### config.mk
export PLATFORM = asap7
export DESIGN_NAME = fifo_wr_arbiter
export DESIGN_NICKNAME = d
export VERILOG_FILES = /design/src/rtl/fifo_arb_pkg.sv /design/src/rtl/fifo_wr_arbiter_rr_pick.sv /design/src/rtl/fifo_wr_arbiter.sv
export SDC_FILE = /design/constraint.sdc
export NUM_CORES = 1
export LEC_CHECK = 0
export ABC_AREA = 1
export ABC_CLOCK_PERIOD_IN_PS = 300
export BUFFER_PORTS_ARGS = -buffer_cell BUFx2_ASAP7_75t_R
export CAP_MARGIN = 20
export CORE_UTILIZATION = 42
export CORNER = TC
export CTS_CLUSTER_DIAMETER = 30
export DETAILED_ROUTE_END_ITERATION = 10
export PLACE_DENSITY = 0.94
export SETUP_SLACK_MARGIN = 50.0
export SLEW_MARGIN = 20
export SYNTH_ARGS = -nofsm -noshare
export SYNTH_HDL_FRONTEND = slang
export SYNTH_HIERARCHICAL = 1
export SYNTH_MINIMUM_KEEP_SIZE = 0
export SYNTH_SLANG_ARGS = --single-unit
### constraint.sdc
# times in ps, capacitances in fF
create_clock -name clk -period 300 [get_ports clk]
set_input_delay 30 -clock clk [delete_from_list [all_inputs] [get_ports clk]]
set_output_delay 30 -clock clk [all_outputs]
set_load 1 [all_outputs]
### src/rtl/fifo_arb_pkg.sv
// fifo_arb_pkg: state encoding and width helpers shared by the FIFO write arbiter
// and its round-robin selector.
package fifo_arb_pkg;
   typedef enum logic {ST_IDLE = 1'b0, ST_BURST = 1'b1} state_t;
   function automatic int owner_w(input int num_req);
      return $clog2(num_req);
   endfunction
   function automatic int cnt_w(input int max_burst);
      return $clog2(max_burst) + 1;
   endfunction
endpackage

### src/rtl/fifo_wr_arbiter_rr_pick.sv
// rr_pick: combinational round-robin selector; finds the first set request bit
// after last, wrapping modulo N (N need not be a power of two).
module rr_pick #(
   parameter int N = 4,
   parameter int W = 2
) (
   input  logic [N-1:0] req,
   input  logic [W-1:0] last,
   output logic         found,
   output logic [W-1:0] index
);
   logic [W-1:0] j;
   // Walk the candidates farthest-first so the nearest set bit wins last.
   always_comb begin
      found = |req;
      index = '0;
      j = '0;
      for (int k = N; k >= 1; k--) begin
         j = W'((int'(last) + k) % N);
         if (req[j]) index = j;
      end
   end
endmodule

### src/rtl/fifo_wr_arbiter.sv
// fifo_wr_arbiter: round-robin burst arbiter sharing the async FIFO write port
// among NUM_REQ write-domain requesters, gated by the FIFO full flag.
module fifo_wr_arbiter import fifo_arb_pkg::*; #(
   parameter int DATA_WIDTH = 32,
   parameter int NUM_REQ = 4,
   parameter int MAX_BURST = 4,
   localparam int OWNER_W = owner_w(NUM_REQ)
) (
   input  logic                          clk,
   input  logic                          rst,
   input  logic [NUM_REQ-1:0]            req,
   input  logic [NUM_REQ*DATA_WIDTH-1:0] req_data,
   input  logic [NUM_REQ-1:0]            req_last,
   output logic [NUM_REQ-1:0]            ack,
   output logic [DATA_WIDTH-1:0]         fifo_wdata,
   output logic                          fifo_winc,
   input  logic                          fifo_wfull,
   output logic [OWNER_W-1:0]            owner,
   output logic                          busy
);
   localparam int CNT_W = cnt_w(MAX_BURST);
   state_t state;
   logic [CNT_W-1:0] beat_cnt;
   logic [OWNER_W-1:0] last_owner, pick;
   logic found, accept, burst_end;
   logic [DATA_WIDTH-1:0] slot [NUM_REQ];
   always_comb for (int i = 0; i < NUM_REQ; i++) slot[i] = req_data[i*DATA_WIDTH +: DATA_WIDTH];
   rr_pick #(.N(NUM_REQ), .W(OWNER_W)) u_pick (
      .req(req), .last(last_owner), .found(found), .index(pick)
   );
   assign busy = state == ST_BURST;
   assign accept = busy & req[owner] & ~fifo_wfull;
   assign fifo_winc = accept;
   assign ack = accept ? NUM_REQ'(1) << owner : '0;
   assign fifo_wdata = busy ? slot[owner] : '0;
   // A withdrawn owner ends the burst without writing; a stalled beat never ends it.
   assign burst_end = ~req[owner] | (accept & (req_last[owner] | beat_cnt == CNT_W'(MAX_BURST - 1)));
   always_ff @(posedge clk or posedge rst) begin
      if (rst) begin
         state <= ST_IDLE;
         beat_cnt <= '0;
         last_owner <= OWNER_W'(NUM_REQ - 1);
         owner <= '0;
      end else if (state == ST_IDLE) begin
         if (found) begin
            owner <= pick;
            beat_cnt <= '0;
            state <= ST_BURST;
         end
      end else begin
         if (accept) beat_cnt <= beat_cnt + 1'b1;
         if (burst_end) begin
            state <= ST_IDLE;
            last_owner <= owner;
         end
      end
   end
   assert property (@(posedge clk) disable iff (rst) !(fifo_winc && fifo_wfull));
   assert property (@(posedge clk) disable iff (rst) $onehot0(ack));
endmodule

**After elaboration in Yosys (flattened, before gate mapping)**

Index checks and enable logic that the tools add are counted.

- Shift operators: 1
- Reduce and logical (&&, ||, !) cells: 5
- Equality and inequality tests: 2
- Magnitude comparators: 6
- Add/subtract/negate cells: 5
- Bitwise operators: 9
- Multiplexer cells: 27

Operator list:

| cell | number |
|---|---|
| 2-to-1 mux 32 bit | 3 |
| binary-select mux 32 bit (select 2 bit) | 1 |
| < comparator 2 x 3 -> 1 bit, second input constant | 5 |
| binary-select mux 1 bit (select 2 bit) | 6 |
| 2-to-1 mux 1 bit | 9 |
| 2-to-1 mux 3 bit | 3 |
| 2-to-1 mux 2 bit | 4 |
| AND reduction 2 bit | 3 |
| adder 2 x 1 -> 2 bit, second input constant | 2 |
| adder 2 bit, second input constant | 2 |
| 2-to-1 mux 4 bit | 1 |
| OR reduction 4 bit | 1 |
| left shift 1 x 2 -> 4 bit, first input constant | 1 |
| adder 3 x 1 -> 3 bit, second input constant | 1 |
| bitwise AND 1 bit | 3 |
| == test 3 x 2 -> 1 bit, second input constant | 1 |
| greater-or-equal comparator 3 bit, second input constant | 1 |
| inverter 1 bit | 3 |
| inverter 2 -> 3 bit | 1 |
| != test 2 x 1 -> 1 bit, second input constant | 1 |
| OR 1 bit | 2 |
| nonzero test 2 bit | 1 |

- Register bits after elaboration: 8

**Depth between registers and ports, before layout**

Gate-level depths: netlist of run 1.

- Word-level depth: 8
- Mapped depth: 11

**Hierarchy**

The synthesis of run 1 kept the hierarchy.

By module, submodules not included:

| module | seq. area each (um2) | cells an instance | area an instance (um2) | instances |
|---|---|---|---|---|
| fifo_wr_arbiter | 3.033 | 198 | 23.284 | 1 |
| rr_pick | 0.000 | 35 | 3.878 | 1 |

**Least setup slack after synthesis of run 1**

No wires, ideal clock.

- Path kind: reg-to-reg
- Start: register last_owner[0]
- End: register owner[0]
- Period minus slack after synthesis: 258.8 ps
- Arrival time: 239.2 ps
- Buffers on the path: 1
- Setup time: 19.6 ps
- Stages on the path, launching flop included: 11
- Slack: 41.2 ps
- Cell sequence: DFFASRHQNx1 -> INVx1 -> BUFx12f -> XNOR2x2 -> OAI21x1 -> NAND2x2 -> NAND2x1 -> AOI21x1 -> NOR2x1 -> AND3x1 -> AO21x1

- Word-level cells in the longest chain between the ends: 7
- Elaborated cells between the ends (all ways): 16
- Those cells by class: add/sub (4); mux (12)

RTL lines:

| item | RTL line | text |
|---|---|---|
| start: declaration | fifo_wr_arbiter.sv:24 | `logic [OWNER_W-1:0] last_owner, pick;` |
| start signal: assignment | fifo_wr_arbiter.sv:42 | `last_owner <= OWNER_W'(NUM_REQ - 1);` |
| start signal: assignment | fifo_wr_arbiter.sv:54 | `last_owner <= owner;` |
| adder 2 x 1 -> 2 bit | fifo_wr_arbiter_rr_pick.sv:19 | `j = W'((int'(last) + k) % N);` |
| binary-select mux 1 bit (select 2 bit) | fifo_wr_arbiter_rr_pick.sv:20 | `if (req[j]) index = j;` |
| 2-to-1 mux 1 bit (implied by the code) | fifo_wr_arbiter_rr_pick.sv:20 |  |
| 2-to-1 mux 2 bit (3 in series) | fifo_wr_arbiter_rr_pick.sv:20 |  |
| 2-to-1 mux 2 bit (*) | fifo_wr_arbiter_rr_pick.sv:20 |  |
| net pick[0] | fifo_wr_arbiter.sv:24 |  |
| end signal: assignment | fifo_wr_arbiter.sv:46 | `owner <= pick;` |
| end: declaration | fifo_wr_arbiter.sv:18 | `output logic [OWNER_W-1:0] owner,` |

The timed path passes the listed nets; every way through them passes the cells marked *. The select of a mux whose other input is x is not followed.
A chain may end at the register's enable or synchronous reset.

**Worst setup path in the final report of run 1**

- Start: register owner[0]
- End: output port fifo_wdata[21]

- Word-level cells in the longest chain between the ends: 5

RTL lines:

| item | RTL line | text |
|---|---|---|
| inverter 2 -> 3 bit (implied by the code) | fifo_wr_arbiter.sv:35 | `assign fifo_wdata = busy ? slot[owner] : '0;` |
| binary-select mux 32 bit (select 2 bit) | fifo_wr_arbiter.sv:35 |  |
| 2-to-1 mux 32 bit (implied by the code) (2 in series) | fifo_wr_arbiter.sv:35 |  |
| 2-to-1 mux 32 bit | fifo_wr_arbiter.sv:35 |  |
| end: declaration | fifo_wr_arbiter.sv:15 | `output logic [DATA_WIDTH-1:0] fifo_wdata,` |

No other way between the ends. The select of a mux whose other input is x is not followed.

==> flow_summary.toml, run 1 <==
[die]
die_h_microns = 10.04
std_cell_rows = 29
chipWidth_microns = 10.04
ios = 179
floorplan.initialDensity_pct = 43.41
die_area_sq_um = 100.8
core_region_area_sq_um = 62.58

[critical_path]
critical_path.endpoint_type = "primary output"
cp-start-kind = "flip-flop"
cpPeakStageDelay_ps = 65
crit_path_frequent_cell = "BUFx6f_ASAP7_75t_R"
worst_ep_arrival_time_ps = 277
crit_required_ps = 270
worst-setup-path-type = "reg -> out"
critical_path.slowest_cell = "DFFASRHQNx1_ASAP7_75t_R"
worst_path_dominant_cell_family = "buffers and inverters"
critical_path.n_buffers_inverters = 4
timing.critical_path.cells = "BUFx6f > BUFx6f > NAND2x2 > INVx3 > AO22x1 > OA21x2 > BUFx3"
cp_max_fo = 8

[sta]
period_minus_slack_ps = 306.9
fin_skew_ps = 2.798
grt_setup_unrepaired = "true"
slew-limit-headroom_pct = 75.75
clock.fmax_ghz = 3.258
max_slew.worst_pin.slew_ps = 77.59
maxSlewViolCount = 0
hold_slack_ps = 5.431
report.final.hold_viol_count = 0
setup_viol = 33
final_worst_path_cycle_share_pct = 102.3
postLayoutSetupSlackWorst_ps = -6.911

[place]
place_hpwl_microns = 830.7
routabilityCongestion = 0.5763
pre_cts_slack_ps = 13.00
place.port_buffers = 178
detailed_place.area_sq_um = 41.20

[pwr]
power.ir.vdd_worst_v = 0.004643
power.sequential.fraction_pct = 7.1
combPwrFrac_pct = 90.5
power_leakage_uw = 0.03680
internal_dissipation_uw = 481.1
clockPowerShare_pct = 2.3
sw_frac_of_total_pct = 46.42
power.density_nw_per_um2 = 20320
total_switching_power_uw = 416.8

[synthesis]
synth_top_cells_by_count = "AO22x1_ASAP7_75t_R (64), OA21x2_ASAP7_75t_R (33), NAND2x1_ASAP7_75t_R (21), INVx1_ASAP7_75t_R (16), BUFx2_ASAP7_75t_R (15)"
netlist_area_sq_um = 27.16
ys_warn_count = 33
synthDominantAreaCellType = "AO22x1_ASAP7_75t_R"
syn_inst = 233
postSynth.asyncResetShare_pct = 100.0
synth_ff_type = "DFFASRHQNx1_ASAP7_75t_R"
synth_seq_area_share_pct = 11.16
synth-seq-cells = 8
syn_area_per_cell_sq_um = 0.1166
synth_most_common_cell = "AO22x1_ASAP7_75t_R"
ys_top_cells_by_area = "AO22x1_ASAP7_75t_R (31%), OA21x2_ASAP7_75t_R (12%), DFFASRHQNx1_ASAP7_75t_R (11%), NAND2x1_ASAP7_75t_R (6.8%), OAI21x1_ASAP7_75t_R (4.7%)"
synth_cell_type_count = 29
synth_largest_type_area_fraction_pct = 30.92

[layout]
multi_input_area_sq_um = 21.62
area_growth_syn_to_layout_pct = 62.69
drive_above_1_share_pct = 64.64
filler_cell_count = 332
antenna-diode-count = 0
fin_nets = 568
final_cell_area_sq_um = 44.19
final-seq-area_sq_um = 3.033

[clock_tree]
clock_tree.buffer_depth = 2
ctsHoldBuffers = 0
clk-insertion-delay-late_ps = 38
cts.root.buffer_cell = "BUFx2_ASAP7_75t_R"
tritoncts = "built"
clock_tree.htree_level_count = 1
cts_made_buffers = 3
clkSlewWorstSetupHoldPaths_ps = 17
cts_sinks = 8

[run_status]
violations = "setup timing"
run_status = "finished with violations"

[route]
drt-initial-drc-count = 37
number_of_vias_per_cell = 6.586
m4_wirelength_microns = 173
post_route_drc_violation_count = 0
routed_wire_length_mm = 1.047
detailedRoute.firstPassIterationCount = 3
m2_length_microns = 301
routedWlPerCell_microns = 2.159
route.vias.total = 3194
final_antenna_net_count = 0
dr_wl_m3_microns = 473

[global_routing]
grt_overflow_total = 0
global_route.usage.total_pct = 12.00
grt_pass1_vias = 3167
grt_first_pass_wirelength_mm = 1.537
grt_start_max_net_pins = 33

[run]
maxCapViolCount = 0

[min_path]
hold_path_class = "in -> async"
==> placed cells by master (no fill, tap or decap), types with 7 or more instances in the layout <==
master                   instances
AOI21x1_ASAP7_75t_R              9
BUFx3_ASAP7_75t_R               34
NAND2x1_ASAP7_75t_R             17
AO22x1_ASAP7_75t_R              57
OAI21x1_ASAP7_75t_R             11
NOR2x1_ASAP7_75t_R               9
NAND2x2_ASAP7_75t_R              7
INVx1_ASAP7_75t_R               13
OA21x2_ASAP7_75t_R              33
TIEHIx1_ASAP7_75t_R              8
BUFx2_ASAP7_75t_R              158
DFFASRHQNx1_ASAP7_75t_R          8
BUFx6f_ASAP7_75t_R               8
AO22x2_ASAP7_75t_R               7
==> power groups by stage <==
stage,Combinational (uW),Clock [uW],Sequential (uW)
floorplan,546,0,61.5
global placement,689,0,61.9
detailed placement,700,0,62.8
CTS,786,21.2,64.1
global route,848,22.0,64.7
finish,813,21.1,63.9
==> path summary, 6_finish.rpt <==
kind	start	end	slack, ps	cells past startpoint
worst max-delay path	owner[0]	fifo_wdata[21]	-7	7
worst min-delay path	rst	busy	5	2
worst max register to register	owner[0]	beat_cnt[2]	14	9
worst min register to register	beat_cnt[2]	beat_cnt[2]	64	1
max in group asynchronous	rst	last_owner[1]	251	2
min in group clk	fifo_wfull	busy	45	4
==> routing by layer <==
layer | track usage, % | up-vias | share of wire (%)
M2 | 23.73 | 1565 | 29
M3 | 25.14 | 295 | 45
M7 | 0 | - | 0
M4 | 4.000 | 96 | 17
M5 | 5.277 | 0 | 9.4
M6 | 0 | 0 | 0
M1 | - | 1238 | -
==> logic make-up after synthesis <==
group | synth area share, %
buffers and inverters | 10.95
and+or+nand+nor | 20.99
xor gates and xnor gates | 1.825
other | 0.1610
DFF | 11.16
AOI/OAI and AO/OA | 54.91
==> registers in the layout (all words and copies together) (netlist names) <==
name,cells
busy,1
beat_cnt,3
owner,2
last_owner,2
==> cell type report <==
type	count	share of cell area, %
multi-input combinational	183	48.93
timing repair buffer	199	35.47
sequential	8	6.862
tap	58	3.827
inverter	23	3.101
tie	8	0.7918
timing repair inverter	3	0.5279
clock buffer	3	0.4949
==> stage by stage <==
step                      cells  power (uW)  TNS [ps]  utilization [%]
final                       485       898.0    -148.3            70.62
after global routing        485       934.3    -422.4            70.62
after CTS                   480       871.3    -101.1            69.50
after detailed placement    466       763.0         0            65.84
after global placement      466       750.7         0            65.84
after floorplan             240       607.1         0                -
==> worst reg2reg max path, stage by stage (launching register included) <==
cell and delay [ps]:
DFFASRHQNx1_ASAP7_75t_R 65, BUFx2_ASAP7_75t_R 33, AND2x4_ASAP7_75t_R 23, OAI21x1_ASAP7_75t_R 18, INVx2_ASAP7_75t_R 10, OAI21x1_ASAP7_75t_R 34, BUFx3_ASAP7_75t_R 30, BUFx3_ASAP7_75t_R 24
NAND2x2_ASAP7_75t_R 14, OAI22x1_ASAP7_75t_R 13
==> what timing repair did <==
item | in CTS | in global routing
resized for setup | 50 | 17
endpoints found under the hold margin | 0 | 0
pin swaps | 6 | 15
setup buffers | 6 | 3
gates cloned | 5 | 2
endpoints found under the setup margin | 42 | 44
Power figures use the tool's default switching activity.
==> inputs of run 2 (changes only) <==
BUFFER_PORTS_ARGS = -buffer_cell BUFx4_ASAP7_75t_R   (was -buffer_cell BUFx2_ASAP7_75t_R)
CORE_ASPECT_RATIO = 0.8   (was default)
==> run 2 against run 1 <==
Effect of this change:
- the flow now finishes without violations
- core utilization grew 13 points
- worst setup slack better by 7.5 ps
- hold slack better by 8.0 ps
- cell count up 1.4%
- via count grew 9.4%
- non-clock buffer count grew 15
- register-to-register slack improved by 4 ps
- flip-flop and latch count stayed put
- routed wire length up 15%
- global-route usage is 1.4 points higher
==> flow_summary.toml, run 2 (same netlist as run 1, synthesis figures left out) <==
[route]
final_antenna_net_count = 0
detailedRoute.firstPassIterationCount = 2
post_route_drc_violation_count = 0
routedWlPerCell_microns = 2.443
routed_wire_length_mm = 1.202
number_of_vias_per_cell = 7.102
drt-initial-drc-count = 22
route.vias.total = 3494

[sta]
period_minus_slack_ps = 299.4
setup_viol = 0
maxSlewViolCount = 0
setup_total_negative_slack_ps = 0
report.final.hold_viol_count = 0
postLayoutSetupSlackWorst_ps = 0.5986
slew-limit-headroom_pct = 76.64
final_worst_path_cycle_share_pct = 99.80
fin_skew_ps = 2.074
max_slew.worst_pin.slew_ps = 74.75
clock.fmax_ghz = 3.340
grt_setup_unrepaired = "true"

[critical_path]
crit_path_frequent_cell = "BUFx6f_ASAP7_75t_R"
rrSetupSlack_ps = 17
reg2regPathDepth = 10
critical_path.reg2reg.startpoint = "owner[0]"
timing.critical_path.cells = "BUFx6f > INVx8 > NAND2x2 > INVx3 > BUFx6f > AO22x1 > OA21x2 > BUFx4"
cp_max_fo = 8
worst-setup-path-type = "reg -> out"
critical_path.endpoint_type = "primary output"
critical_path.slowest_cell = "DFFASRHQNx1_ASAP7_75t_R"
worst_ep_arrival_time_ps = 269
timing.critical_path.from = "owner[0]"
crit_required_ps = 270
cpPeakStageDelay_ps = 60
r2r_end = "beat_cnt[1]"
cp-start-kind = "flip-flop"

[pwr]
combPwrFrac_pct = 92.6
power.ir.vdd_worst_v = 0.006319
power.sequential.fraction_pct = 5.6
internal_dissipation_uw = 660.3
total_switching_power_uw = 466.5
power.density_nw_per_um2 = 21440
clockPowerShare_pct = 1.8
sw_frac_of_total_pct = 41.40
power_leakage_uw = 0.05404

[run_status]
run_status = "finished, final reports clean"

[die]
die_area_sq_um = 101.0
core_region_area_sq_um = 62.93
floorplan.initialDensity_pct = 43.17
die_h_microns = 9.193
ios = 179
std_cell_rows = 26
chipWidth_microns = 10.99

[global_routing]
grt_first_pass_wirelength_mm = 1.705
global_route.usage.total_pct = 13.36
grt_start_max_net_pins = 36
grt_overflow_total = 0
grt_pass1_vias = 3118

[clock_tree]
cts.root.buffer_cell = "BUFx2_ASAP7_75t_R"
clock_tree.buffer_depth = 2
cts_made_buffers = 3
ctsHoldBuffers = 0
clkSlewWorstSetupHoldPaths_ps = 15
clock_tree.htree_level_count = 1
cts_sinks = 8
tritoncts = "built"
clk-insertion-delay-late_ps = 37

[layout]
area_growth_syn_to_layout_pct = 93.50
reg_top3 = "beat_cnt x3, last_owner x2, owner x2"
final_common_cell = "BUFx4_ASAP7_75t_R"
layout_common_cells = "BUFx4_ASAP7_75t_R (143), BUFx6f_ASAP7_75t_R (50), AO22x2_ASAP7_75t_R (49)"
antenna-diode-count = 0
fin_util_pct = 83.53
drive_above_1_share_pct = 75.68
fin_nets = 581
filler_cell_count = 270
largest_register_ffs = 3
largest_register = "beat_cnt"

[run]
maxCapViolCount = 0

[place]
place_hpwl_microns = 844.3
routabilityCongestion = 0.5642
pre_cts_slack_ps = -4.221
place.port_buffers = 178

[min_path]
hold_path_class = "in -> async"
==> run 2: layout make-up <==
cell class / instances / area (sq um) / share of cell area (%)
tie: 8 / 0.3499 / 0.6657
inverter: 23 / 1.443 / 2.746
multi-input combinational: 183 / 22.12 / 42.08
timing repair inverter: 1 / 0.07290 / 0.1387
clock buffer: 3 / 0.2187 / 0.4161
tap: 52 / 1.516 / 2.885
sequential: 8 / 3.033 / 5.770
timing repair buffer: 214 / 23.81 / 45.30
==> run 2: per-stage QoR <==
| stage | area (sq um) | hold slack (ps) | cells | total power [uW] |
|---|---|---|---|---|
| final | 52.56 | 13.42 | 492 | 1127 |
| after global routing | 52.56 | 12.38 | 492 | 1159 |
| after CTS | 51.15 | 12.93 | 484 | 1059 |
| after detailed placement | 46.28 | 55.32 | 460 | 835.4 |
| after global placement | 46.28 | 55.52 | 460 | 827.1 |
| after floorplan | 27.45 | 26.78 | 240 | 607.1 |
==> run 2: worst max path at each step <==
stage / to / slack, ps
after CTS: ack[3] / 3
final: fifo_wdata[3] / 0.6
after global routing: ack[2] / -9
after floorplan: ack[3] / 44
after detailed placement: fifo_wdata[11] / -4
after global placement: fifo_wdata[0] / 0.3
==> run 2: critical path: cells and delay by family (launching register included) <==
family	cells	cell delay, ps
flip-flops	1	60
AO/OA/AOI/OAI	2	51
AND/OR/NAND/NOR	1	15
buffers and inverters	5	102
==> run 2: power by group through the flow <==
stage               combinational [uW]  sequential (uW)  clock [uW]
global placement                   760             67.0           0
finish                            1040             63.3        20.4
global route                      1070             63.9        22.1
floorplan                          546             61.5           0
CTS                                974             63.5        20.7
detailed placement                 767             68.1           0
==> run 2: layer usage <==
| metal | up-vias | global-route usage [%] | routed length [microns] |
|---|---|---|---|
| M7 | - | 0 | 0 |
| M6 | 0 | 0 | 0 |
| M5 | 0 | 6.042 | 94 |
| M4 | 101 | 4.700 | 181 |
| M3 | 354 | 26.43 | 559 |
| M2 | 1775 | 27.82 | 367 |
| M1 | 1264 | - | - |
==> run 2: timing repair <==
item / CTS / global route
setup buffers: 15 / 5
cloned: 6 / 3
setup endpoints to repair: 46 / 46
pin swaps: 67 / 26
hold endpoints to repair: 0 / 0
resized for setup: 126 / 39
==> inputs of run 3 (changes only) <==
MAX_ROUTING_LAYER = M5   (was default)
==> run 3 against run 2 <==
Effect of this change:
- the run now ends with setup timing unresolved
- register-to-register slack about the same
- first-iteration DRC count is 100% higher
- flip-flop and latch count is the same
- clock power grew 4%
- worst setup slack got worse by 1.3 ps
- critical path depth down 1
- total power grew 4.7%
- critical path type unchanged
==> flow_summary.toml, run 3 (same netlist as run 1, synthesis figures left out) <==
[run_status]
run_status = "finished with violations"
violations = "setup timing"

[clock_tree]
cts_made_buffers = 3
ctsHoldBuffers = 0
clock_tree.htree_level_count = 1
clk-insertion-delay-late_ps = 37
clock_tree.buffer_depth = 2
cts.root.buffer_cell = "BUFx2_ASAP7_75t_R"
cts_sinks = 8
clkSlewWorstSetupHoldPaths_ps = 17
tritoncts = "built"

[place]
pre_cts_slack_ps = -4.913
place_hpwl_microns = 865.4
routabilityCongestion = 0.5937
place.port_buffers = 178

[sta]
hold_slack_ps = 14.12
grt_setup_unrepaired = "true"
period_minus_slack_ps = 300.7
fin_skew_ps = 2.005
postLayoutSetupSlackWorst_ps = -0.6784
report.final.hold_viol_count = 0
setup_viol = 3
final_worst_path_cycle_share_pct = 100.2
slew-limit-headroom_pct = 75.50
maxSlewViolCount = 0
clock.fmax_ghz = 3.326
setup_total_negative_slack_ps = -0.9659
max_slew.worst_pin.slew_ps = 78.39

[critical_path]
cp.depth = 7
timing.critical_path.from = "owner[1]"
worst_path_dominant_cell_family = "buffers and inverters"
critical_path.n_buffers_inverters = 4
timing.critical_path.cells = "BUFx6f > BUFx6f > NOR2x2 > BUFx6f > AO22x2 > OA21x2 > BUFx4"
worst_ep_arrival_time_ps = 271
crit_required_ps = 270
critical_path.endpoint_type = "primary output"
worst-setup-path-type = "reg -> out"
cp_max_fo = 6
reg2regPathDepth = 9
critical_path.reg2reg.startpoint = "owner[1]"
crit_path_end = "fifo_wdata[1]"
cp-start-kind = "flip-flop"
critical_path.slowest_cell = "DFFASRHQNx1_ASAP7_75t_R"
crit_path_frequent_cell = "BUFx6f_ASAP7_75t_R"
cpPeakStageDelay_ps = 60
r2r_end = "beat_cnt[1]"
rrSetupSlack_ps = 17

[layout]
reg_top3 = "beat_cnt x3, last_owner x2, owner x2"
layout_common_cells = "BUFx4_ASAP7_75t_R (142), BUFx6f_ASAP7_75t_R (57), AO22x2_ASAP7_75t_R (53)"
fin_nets = 589
largest_register = "beat_cnt"
drive_above_1_share_pct = 77.23
antenna-diode-count = 0
largest_register_ffs = 3
final_common_cell = "BUFx4_ASAP7_75t_R"
area_growth_syn_to_layout_pct = 98.49

[pwr]
power.sequential.fraction_pct = 5.4
clockPowerShare_pct = 1.8
sw_frac_of_total_pct = 41.17
total_switching_power_uw = 485.8
combPwrFrac_pct = 92.8
power_leakage_uw = 0.05651
internal_dissipation_uw = 694.1
power.ir.vdd_worst_v = 0.007400
power.density_nw_per_um2 = 21880

[route]
route.vias.total = 3542
routedWlPerCell_microns = 2.516
m2_length_microns = 369
m4_wirelength_microns = 202
final_antenna_net_count = 0
dr_wl_m3_microns = 585
drt-initial-drc-count = 45
detailedRoute.firstPassIterationCount = 3
number_of_vias_per_cell = 7.084
post_route_drc_violation_count = 0
routed_wire_length_mm = 1.258

[die]
chipWidth_microns = 10.99
std_cell_rows = 26
floorplan.initialDensity_pct = 43.17
ios = 179
die_area_sq_um = 101.0
core_region_area_sq_um = 62.93
die_h_microns = 9.193

[min_path]
hold_path_class = "in -> async"

[global_routing]
grt_overflow_total = 0
grt_first_pass_wirelength_mm = 1.750
grt_pass1_vias = 3273
grt_start_max_net_pins = 36
global_route.usage.total_pct = 17.58

[run]
maxCapViolCount = 0
-- run 3: worst min path at each step --
stage                     startpoint     endpoint  slack (ps)  depth (start not counted)
after global placement           rst  beat_cnt[1]          56                          2
after floorplan                  rst  beat_cnt[0]          27                          1
after global routing             rst     owner[1]          14                          2
after detailed placement         rst  beat_cnt[1]          56                          2
final                            rst         busy          14                          2
after CTS                        rst  beat_cnt[1]          14                          2
-- run 3: per-layer routing --
layer | vias up | part of all wire [%] | global-route usage (%)
M1 | 1281 | - | -
M7 | - | 0 | -
M3 | 372 | 47 | 27.59
M4 | 104 | 16 | 5.213
M6 | 0 | 0 | -
M2 | 1785 | 29 | 27.41
M5 | 0 | 7.9 | 5.549
-- run 3: timing repair --
action                     CTS  global route
setup endpoints to repair   46            46
gates resized for setup    107            86
pin swaps                   52            59
gates cloned                 6             7
setup buffers               15             9
-- run 3: power by group through the flow --
stage / logic [uW] / clock network, uW / registers [uW]
final: 1090 / 21.2 / 63.8
after floorplan: 546 / 0 / 61.5
after CTS: 954 / 21.4 / 63.5
after global routing: 1130 / 22.2 / 64.4
after global placement: 760 / 0 / 67.0
after detailed placement: 768 / 0 / 68.2
-- run 3: layout make-up --
class / count / area (sq um)
timing repair inverter: 3 / 0.2333
tie: 8 / 0.3499
sequential: 8 / 3.033
timing repair buffer: 220 / 24.84
clock buffer: 3 / 0.2187
multi-input combinational: 183 / 22.23
inverter: 23 / 1.487
tap: 52 / 1.516
fill: 252 / 9.010
-- run 3: per-stage QoR --
stage,power [uW],util (%),instances,instance area (sq um)
2_1_floorplan,607.1,-,240,27.45
3_3_place_gp,827.1,73.54,460,46.28
3_5_place_dp,835.7,73.54,460,46.28
4_1_cts,1039,80.70,484,50.78
5_1_grt,1213,85.68,500,53.92
6_report,1180,85.68,500,53.92
